--- src/rtl/prbs7_data_generator_if.sv ---
//------------------------------------------------------------------------------
// Module   : prbs7_data_generator_if
// Brief    : Control/data bundle between test-control registers, the PRBS7
//            word generator and the serializer TX word input.
// Revision : 1.0 - initial release
//------------------------------------------------------------------------------
`default_nettype none

interface prbs7_data_generator_if #(
  parameter int CNT_WIDTH = 32
);
  logic                 enable;
  logic                 load_seed;
  logic [6:0]           seed_in;
  logic                 inj_req;
  logic [4:0]           inj_bit;
  logic [31:0]          DataOut;
  logic                 data_valid;
  logic                 inj_busy;
  logic [CNT_WIDTH-1:0] word_count;
  logic [CNT_WIDTH-1:0] inj_count;

  // Control side: drives requests, observes the generated stream and status
  modport master (
    output enable, load_seed, seed_in, inj_req, inj_bit,
    input  DataOut, data_valid, inj_busy, word_count, inj_count
  );

  // Generator side
  modport slave (
    input  enable, load_seed, seed_in, inj_req, inj_bit,
    output DataOut, data_valid, inj_busy, word_count, inj_count
  );
endinterface

`default_nettype wire

--- src/rtl/prbs7_data_generator.sv ---
//------------------------------------------------------------------------------
// Module   : prbs7_data_generator
// Brief    : 32-bit-per-clock PRBS7 (x^7 + x^6 + 1) word source with seed
//            load, clock-enable hold and one-shot single-bit error injection.
// Revision : 1.0 - initial release
//------------------------------------------------------------------------------
`default_nettype none

module prbs7_data_generator #(
  parameter logic [6:0] INIT_SEED = 7'h7F,
  parameter int         CNT_WIDTH = 32
) (
  input  wire logic            clock,
  input  wire logic            reset_n,
  prbs7_data_generator_if.slave bus
);

  localparam logic [CNT_WIDTH-1:0] c_cnt_one  = {{(CNT_WIDTH-1){1'b0}}, 1'b1};
  localparam logic [31:0]          c_word_one = 32'd1;

  // r_state[6] is the oldest of the last 7 emitted bits, r_state[0] the newest
  logic [6:0]           r_state;
  logic [31:0]          r_data;
  logic                 r_valid;
  logic                 r_inj_busy;
  logic [4:0]           r_inj_idx;
  logic [CNT_WIDTH-1:0] r_word_count;
  logic [CNT_WIDTH-1:0] r_inj_count;

  // w_ext[38:32] is the current state, w_ext[31:0] the next word, so the
  // recurrence bit p = bit(p+7) ^ bit(p+6) runs straight across the boundary
  logic [38:0]          w_ext;
  logic                 w_emit;
  logic                 w_inj_apply;
  logic [4:0]           w_inj_idx;
  logic [31:0]          w_inj_mask;
  logic [6:0]           w_seed;

  // 32-step unrolling of the serial LFSR recurrence
  always_comb begin
    w_ext        = '0;
    w_ext[38:32] = r_state;
    for (int i = 31; i >= 0; i--) begin
      w_ext[i] = w_ext[i+7] ^ w_ext[i+6];
    end
  end

  // Seed load wins over enable; an armed or same-edge injection request is
  // applied on the first edge that actually emits a word
  always_comb begin
    w_emit      = bus.enable && !bus.load_seed;
    w_inj_apply = w_emit && (r_inj_busy || bus.inj_req);
    w_inj_idx   = r_inj_busy ? r_inj_idx : bus.inj_bit;
    w_inj_mask  = w_inj_apply ? (c_word_one << w_inj_idx) : 32'd0;
    w_seed      = (bus.seed_in == 7'd0) ? INIT_SEED : bus.seed_in;
  end

  // Generator state, output word, injection arming and counters
  always_ff @(posedge clock or negedge reset_n) begin
    if (!reset_n) begin
      r_state      <= INIT_SEED;
      r_data       <= '0;
      r_valid      <= 1'b0;
      r_inj_busy   <= 1'b0;
      r_inj_idx    <= '0;
      r_word_count <= '0;
      r_inj_count  <= '0;
    end else begin
      if (bus.load_seed) begin
        r_state <= w_seed;
        r_valid <= 1'b0;
      end else if (bus.enable) begin
        // The flip touches the output only; the state keeps the clean bits
        r_data       <= w_ext[31:0] ^ w_inj_mask;
        r_state      <= w_ext[6:0];
        r_valid      <= 1'b1;
        r_word_count <= r_word_count + c_cnt_one;
      end else begin
        r_valid <= 1'b0;
      end

      if (w_inj_apply) begin
        r_inj_busy  <= 1'b0;
        r_inj_count <= r_inj_count + c_cnt_one;
      end else if (bus.inj_req && !r_inj_busy) begin
        r_inj_busy <= 1'b1;
        r_inj_idx  <= bus.inj_bit;
      end
    end
  end

  assign bus.DataOut    = r_data;
  assign bus.data_valid = r_valid;
  assign bus.inj_busy   = r_inj_busy;
  assign bus.word_count = r_word_count;
  assign bus.inj_count  = r_inj_count;

endmodule

`default_nettype wire

--- src/flat_wrapper.sv ---
// flat-port wrapper written by rule: the top's interface ports become plain ports
module prbs7_data_generator_flat 
#(
  parameter logic [6:0] INIT_SEED = 7'h7F,
  parameter int         CNT_WIDTH = 32
)
  (clock, reset_n, bus_enable, bus_load_seed, bus_seed_in, bus_inj_req, bus_inj_bit, bus_DataOut, bus_data_valid, bus_inj_busy, bus_word_count, bus_inj_count);
  prbs7_data_generator_if #(.CNT_WIDTH(CNT_WIDTH)) bus_i ();
  input  wire logic clock;
  input  wire logic reset_n;
  input wire logic [$bits(bus_i.enable)-1:0] bus_enable;
  input wire logic [$bits(bus_i.load_seed)-1:0] bus_load_seed;
  input wire logic [$bits(bus_i.seed_in)-1:0] bus_seed_in;
  input wire logic [$bits(bus_i.inj_req)-1:0] bus_inj_req;
  input wire logic [$bits(bus_i.inj_bit)-1:0] bus_inj_bit;
  output wire logic [$bits(bus_i.DataOut)-1:0] bus_DataOut;
  output wire logic [$bits(bus_i.data_valid)-1:0] bus_data_valid;
  output wire logic [$bits(bus_i.inj_busy)-1:0] bus_inj_busy;
  output wire logic [$bits(bus_i.word_count)-1:0] bus_word_count;
  output wire logic [$bits(bus_i.inj_count)-1:0] bus_inj_count;
  assign bus_i.enable = bus_enable;
  assign bus_i.load_seed = bus_load_seed;
  assign bus_i.seed_in = bus_seed_in;
  assign bus_i.inj_req = bus_inj_req;
  assign bus_i.inj_bit = bus_inj_bit;
  assign bus_DataOut = bus_i.DataOut;
  assign bus_data_valid = bus_i.data_valid;
  assign bus_inj_busy = bus_i.inj_busy;
  assign bus_word_count = bus_i.word_count;
  assign bus_inj_count = bus_i.inj_count;
  prbs7_data_generator #(.INIT_SEED(INIT_SEED), .CNT_WIDTH(CNT_WIDTH)) u_core (.clock(clock), .reset_n(reset_n), .bus(bus_i));
endmodule
--- config.mk ---
export PLATFORM = ihp-sg13g2
export DESIGN_NAME = prbs7_data_generator_flat
export DESIGN_NICKNAME = d
export VERILOG_FILES = /design/src/rtl/prbs7_data_generator_if.sv /design/src/rtl/prbs7_data_generator.sv /design/src/flat_wrapper.sv
export SDC_FILE = /design/constraint.sdc
export NUM_CORES = 1
export LEC_CHECK = 0
export BUFFER_PORTS_ARGS = -buffer_cell sg13g2_buf_2
export CAP_MARGIN = 20
export CORE_MARGIN = 35
export CORE_UTILIZATION = 38
export DETAILED_ROUTE_END_ITERATION = 16
export GPL_TIMING_DRIVEN = 1
export HOLD_SLACK_MARGIN = 0.05
export PLACE_DENSITY_LB_ADDON = 0.25
export SYNTH_ARGS = -nofsm -noshare
export SYNTH_HDL_FRONTEND = slang
export SYNTH_SLANG_ARGS = --single-unit
export TNS_END_PERCENT = 100
--- constraint.sdc ---
create_clock -name clock -period 1.62 [get_ports clock]
set_input_delay 0.324 -clock clock [delete_from_list [all_inputs] [get_ports clock]]
set_output_delay 0.324 -clock clock [all_outputs]
set_load 0.005 [all_outputs]
==> results of run 1 <==
==> cell usage after synthesis <==
cell | number | area [um2]
a21o_1 | 3 | 38.1
a21oi_1 | 10 | 90.7
a22oi_1 | 3 | 32.5
and2_1 | 8 | 72.6
and3_1 | 2 | 25.4
and3_2 | 1 | 12.7
and4_1 | 8 | 116
buf_1 | 31 | 225
buf_2 | 5 | 45.4
buf_4 | 1 | 14.5
buf_8 | 3 | 70.8
dfrbpq_1 | 110 | 5390
inv_1 | 17 | 92.5
mux2_1 | 8 | 145
nand2_1 | 60 | 435
nand2b_1 | 8 | 72.6
nand3_1 | 40 | 363
nand3b_1 | 5 | 63.5
nand4_1 | 25 | 272
nor2_1 | 12 | 87.1
nor2b_1 | 4 | 36.3
nor3_1 | 13 | 118
nor4_1 | 4 | 43.5
nor4_2 | 1 | 21.8
o21ai_1 | 49 | 445
or2_1 | 7 | 63.5
or4_1 | 1 | 14.5
xnor2_1 | 109 | 1580
xor2_1 | 20 | 290
==> kinds of logic after synthesis <==
group / synth area share
simple gates: 0.177
compound gates: 0.0589
mux: 0.0141
xor+xnor: 0.182
buf+inv: 0.0436
flops: 0.524
==> critical path: stages, from the launching register on <==
cell and delay [ns]:
dfrbpq_1 0.22, buf_1 0.14, nand2b_1 0.12, o21ai_1 0.39, nand4_1 0.22, xnor2_1 0.17, o21ai_1 0.11
==> final timing paths <==
| kind | end | slack (ns) | start |
|---|---|---|---|
| max | u_core.bus.DataOut[3] | 0.12 | u_core.bus.inj_busy |
| max in group asynchronous | u_core.bus.word_count[3] | 0.85 | reset_n |
| min in group asynchronous | u_core.r_state[2] | 0.39 | reset_n |
| min | u_core.r_state[3] | 0.17 | bus_seed_in[3] |
| min reg2reg | u_core.bus.word_count[31] | 0.28 | u_core.bus.word_count[31] |
| max reg2reg | u_core.bus.DataOut[3] | 0.12 | u_core.bus.inj_busy |
==> registers in the layout (all words and copies together), names as in the netlist <==
signal and cells:
u_core.bus.word_count 32, u_core.bus.DataOut 32, u_core.r_inj_idx 5, u_core.bus.inj_count 32, u_core.r_state 7, u_core.bus.inj_busy 1, u_core.bus.data_valid 1
==> through the flow <==
step	instances	hold slack (ns)	power [uW]
2_1_floorplan	568	0.264	6530
3_3_place_gp	702	0.271	7620
4_1_cts	721	0.154	9920
3_5_place_dp	702	0.272	7650
5_1_grt	721	0.147	10300
6_report	721	0.170	9780
==> cell type report <==
class | instances | area [um2]
fill | 1555 | 13800
inverter | 17 | 92.5
clock inverter | 2 | 10.9
sequential | 110 | 5390
timing repair buffer | 174 | 1550
multi-input combinational | 401 | 4440
clock buffer | 17 | 749
==> power breakdown <==
group | switching [uW] | internal, uW
clock network | 749 | 1480
registers | 346 | 4500
logic | 1450 | 1260
total | 2540 | 7240
==> metal layers <==
layer / track usage / up-vias / part of all wire / wire length [um]
Metal2: 0.132 / 1986 / 0.52 / 11700
Metal4: 0 / 0 / 0.020 / 454
Metal1: - / 2295 / - / -
Metal3: 0.0881 / 74 / 0.45 / 10100
Metal5: 0 / - / 0 / 0
==> out/results.env, run 1 <==
INSTANCE_COUNT_OF_THE_MAPPED_NETLIST=568
RELSLEWSLACK=0.811
DRT_WL_TOTAL_UM=22300
ANTENNA_FOUND_INITIAL=0
SYNTH_SEQ_CELLS=110
VIA_COUNT_OF_THE_FIRST_GLOBAL_ROUTING_PASS=4585
H-TREE-DEPTH=4
INSERTION_DELAY_NS=0.30
VDD.IR_DROP.WORST_V=0.0233
INITIAL_CORE_UTIL=0.394
LAYOUT.CELLS.MOST_COMMON='buf_2'
TIMING.FINAL.CRIT_SHARE=0.929
FIN_AREA_UM2=12200
SYNTHTOLAYOUTAREAGROWTH_PCT=19.0
MOST-COMMON-LAYOUT-CELLS='121 x buf_2, 110 x dfrbpq_1, 109 x xnor2_1'
PRECTSSETUPSLACK_NS=0.0150
WORSTREGTOREGCELLS=6
PATH_MAX_FANOUT=8
SYNTH.AVG_CELL_AREA_UM2=18.1
CTS-BUFFERS-INSERTED=17
POSTLAYOUTSETUPSLACKWORST_NS=0.116
FINALSETUPTNS_NS=0
RSZ0062_AT_GRT='no'
STATUS='complete, but fails checks'
WORSTSETUPPATHTYPE='flip-flop to flip-flop'
HOLD_BUFFERS=0
ANTENNADIODECOUNT=0
IO_PINS=115
SETUP.WORST_PATH.START_CLASS='flip-flop'
NUMBER_OF_MAXIMUM_CAPACITANCE_CONSTRAINT_VIOLATIONS=0
ROUTE.VIAS.TOTAL=4355
CLOCKROOTBUFFER='buf_8'
VIOLATIONS='fanout limit'
WORST_EP_ARRIVAL_NS=1.67
MAX_CLOCK_FREQ_MHz=665
POSTSYNTHNETCOUNT=585
WORSTMARGINPINSLEW_NS=0.474
GRT_FIRST_PASS_WIRELENGTH_UM=33400
ROUTE.ANTENNA.REMAINING_NETS=0
LAYOUT.NETS=738
CORE_AREA_UM2=26100
ENDPOINT_KIND='flip-flop'
HOLD-PATH-CELL-COUNT=2
CTS.REPAIR.RESIZED=0
FINAL_CORE_UTILIZATION=0.469
POST_CTS.REPAIR.SETUP_BUFFERS=0
DRT-VIAS-PER-INSTANCE=6.04
COUNT_OF_ENDPOINTS_FAILING_SETUP_IN_THE_FINAL_REPORT=0
WELL_TAP_COUNT=0
PLACE.GP.CONGESTION=0.527
DRT_ITER0_MARKERS=179
SYNTHESIS.YOSYS.WARNINGS=1
DISTINCT_CELL_TYPE_COUNT_AFTER_SYNTHESIS=29
MAX-CLOCK-PATH-BUFFERS=2
FINAL_MAX_SLEW_VIOL_COUNT=0
GLOBALROUTE.TOTALOVERFLOW=0
CLKSLEWWORSTSETUPHOLDPATHS_NS=0.03
CLOCK_TREE_FROM_TRITONCTS='built'
PORT-BUFFER-COUNT=114
GLOBAL_ROUTE.USAGE.TOTAL=0.0539
DIE_X_UM=234
SYN_AREA_UM2=10300
WORSTHOLDPATHTYPE='primary input to flip-flop'
POWER.LEAKAGE_uW=0.932
DRV_FANOUT=1
TRITONCTS_NUM_SINKS=110
ROUTE.DETAILED.WL_PER_INST_UM=30.9
DETAIL_ROUTE.FIRST_PASS.ITERATIONS=4
REPORT.FINAL.HOLD_VIOL_COUNT=0
PLACE_HPWL_UM=18300
REQUIRED_NS=1.79
PWRDENS_nW_PER_UM2=800
PERIOD_NEEDED_NS=1.50
DIE_H_UM=234
SEQ_AREA_FRAC_SYNTH=0.524
DIEAREA_UM2=55000
REMAINING_DRC_ERRORS=0
GRT_MAX_DEGREE=17
LAYOUT-DRIVE-GT1-SHARE=0.201
POST_DP_CELL_AREA_UM2=11500
ROW_COUNT=42
SKEW_FINAL_NS=0.00753
No activity file was read; power rests on OpenSTA's default activity.
==> inputs of run 2 (changes only) <==
--- a/config.mk
+++ b/config.mk
@@ -9,6 +9,7 @@
 export CAP_MARGIN = 20
 export CORE_MARGIN = 35
 export CORE_UTILIZATION = 38
+export CTS_BUF_LIST = sg13g2_buf_8
 export DETAILED_ROUTE_END_ITERATION = 16
 export GPL_TIMING_DRIVEN = 1
 export HOLD_SLACK_MARGIN = 0.05
==> run 2 against run 1 <==
  * The run still ends with fanout limit unresolved
  * Wire length shrank 0.66%
  * Worst hold slack gained 0.062 ns
  * Setup slack gained 0.013 ns
  * Critical path depth is the same
  * Final area shrank 2.7%
  * Sequential power is essentially flat
  * Die area is the same
  * Critical endpoint is now u_core.bus.DataOut[2]
  * Highest routed layer unchanged
==> out/results.env, run 2 (synthesis gave the netlist of run 1 again) <==
DRT_ITER0_MARKERS=232
INSERTION_DELAY_NS=0.24
REPORT.FINAL.HOLD_VIOL_COUNT=0
PORT-BUFFER-COUNT=114
FINAL_MAX_SLEW_VIOL_COUNT=0
CLKSLEWWORSTSETUPHOLDPATHS_NS=0.03
CTS.REPAIR.RESIZED=0
REMAINING_DRC_ERRORS=0
ANTENNA_FOUND_INITIAL=0
GLOBALROUTE.TOTALOVERFLOW=0
H-TREE-DEPTH=4
HP-START='bus_seed_in[3]'
MOST-COMMON-LAYOUT-CELLS='122 x buf_2, 110 x dfrbpq_1, 109 x xnor2_1'
DRV_FANOUT=1
REQUIRED_NS=1.73
PATH_MAX_FANOUT=8
FINALSETUPTNS_NS=0
IO_PINS=115
SYNTHTOLAYOUTAREAGROWTH_PCT=15.8
PRECTSSETUPSLACK_NS=0.0150
WORSTHOLDPATHTYPE='primary input to flip-flop'
VIA_COUNT_OF_THE_FIRST_GLOBAL_ROUTING_PASS=4581
DIE_X_UM=234
GLOBAL_ROUTE.USAGE.TOTAL=0.0535
BEGINNING_OF_THE_WORST_REGISTER_TO_REGISTER_PATH='u_core.bus.inj_busy'
CORE_AREA_UM2=26100
TOTAL_POWER_uW=8940
RSZ0062_AT_GRT='no'
NUMPLACEDINSTANCES=702
ROUTE.ANTENNA.REMAINING_NETS=0
GRT_MAX_DEGREE=17
HOLD-PATH-CELL-COUNT=2
CTS-BUFFERS-INSERTED=17
POST_CTS.REPAIR.SETUP_BUFFERS=0
INITIAL_CORE_UTIL=0.394
R2R-END='u_core.bus.DataOut[2]'
LAYOUT.NETS=741
VDD.IR_DROP.WORST_V=0.0115
LAYOUT.CELLS.MOST_COMMON='buf_2'
MAX_CLOCK_FREQ_MHz=671
MAX-CLOCK-PATH-BUFFERS=2
DRT_WL_TOTAL_UM=22100
ANTENNADIODECOUNT=0
DIE_H_UM=234
TRITONCTS_NUM_SINKS=110
FINALNONFILLERCELLS=724
TIMING.HOLD.WORST_ENDPOINT='u_core.r_state[3]'
GRT_FIRST_PASS_WIRELENGTH_UM=33200
ENDPOINT_KIND='flip-flop'
POSTLAYOUTSETUPSLACKWORST_NS=0.129
LAYOUT-DRIVE-GT1-SHARE=0.202
CLOCK_TREE_FROM_TRITONCTS='built'
VIOLATIONS='fanout limit'
COUNT_OF_ENDPOINTS_FAILING_SETUP_IN_THE_FINAL_REPORT=0
ROUTE.DETAILED.WL_PER_INST_UM=30.6
SETUP.WORST_PATH.START_CLASS='flip-flop'
STATUS='complete, but fails checks'
WORSTMARGINPINSLEW_NS=0.477
WORST-R2R-SETUP-SLACK_NS=0.13
HOLD_BUFFERS=0
PLACE.GP.CONGESTION=0.527
ROUTE.VIAS.TOTAL=4317
RELSLEWSLACK=0.810
DRT-VIAS-PER-INSTANCE=5.96
TIMING.FINAL.CRIT_SHARE=0.921
WORSTSETUPPATHTYPE='flip-flop to flip-flop'
WORST_EP_ARRIVAL_NS=1.60
WORSTREGTOREGCELLS=6
PERIOD_NEEDED_NS=1.49
DIEAREA_UM2=55000
CLOCKROOTBUFFER='buf_8'
WELL_TAP_COUNT=0
ROW_COUNT=42
POWER.LEAKAGE_uW=0.942
PWRDENS_nW_PER_UM2=751
NUMBER_OF_MAXIMUM_CAPACITANCE_CONSTRAINT_VIOLATIONS=0
DETAIL_ROUTE.FIRST_PASS.ITERATIONS=4
SKEW_FINAL_NS=0.00940
PLACE_HPWL_UM=18300
-- run 2: cell types whose count changed in the layout (fill, tap and decap cells not counted), sizes merged --
cell  change
buf       +3
-- run 2: critical path, stage by stage, from the launching register on --
cell and delay [ns]:
dfrbpq_1 0.22, buf_1 0.14, or2_1 0.13, o21ai_1 0.38, nand4_1 0.22, xnor2_1 0.17, o21ai_1 0.10
-- run 2: stage by stage --
stage	hold slack, ns	util	instance area, um2
after floorplan	0.264	-	10300
after global placement	0.271	0.440	11500
after detailed placement	0.272	0.440	11500
after CTS	0.213	0.456	11900
after global routing	0.196	0.457	11900
final	0.232	0.457	11900
-- run 2: how the worst max path moves through the flow --
stage,slack (ns),end,from
floorplan,0.09,u_core.bus.inj_count[29],bus_load_seed
global placement,0.05,u_core.bus.inj_count[29],bus_load_seed
detailed placement,0.02,u_core.bus.inj_count[21],bus_load_seed
CTS,0.10,u_core.bus.DataOut[3],u_core.bus.inj_busy
global route,0.04,u_core.bus.DataOut[10],u_core.bus.inj_busy
finish,0.13,u_core.bus.DataOut[2],u_core.bus.inj_busy
-- run 2: final cells by class --
type | count | area [um2]
Timing Repair Buffer | 177 | 1570
Fill cell | 1579 | 14200
Clock buffer | 17 | 401
Multi-Input combinational cell | 401 | 4440
Inverter | 17 | 92.5
Sequential cell | 110 | 5390
Clock inverter | 2 | 10.9
-- run 2: power breakdown --
part           total [uW]  switching [uW]  internal (uW)
logic                2710            1450           1260
registers            4840             346           4500
clock network        1380             612            769
total                8940            2410           6530
-- run 2: metal layers --
layer | part of all wire | track usage | vias up | routed length (um)
Metal4 | 0.018 | 0 | 0 | 389
Metal2 | 0.53 | 0.130 | 1952 | 11700
Metal5 | 0 | 0 | - | 0
Metal3 | 0.45 | 0.0881 | 57 | 10100
Metal1 | - | - | 2308 | -
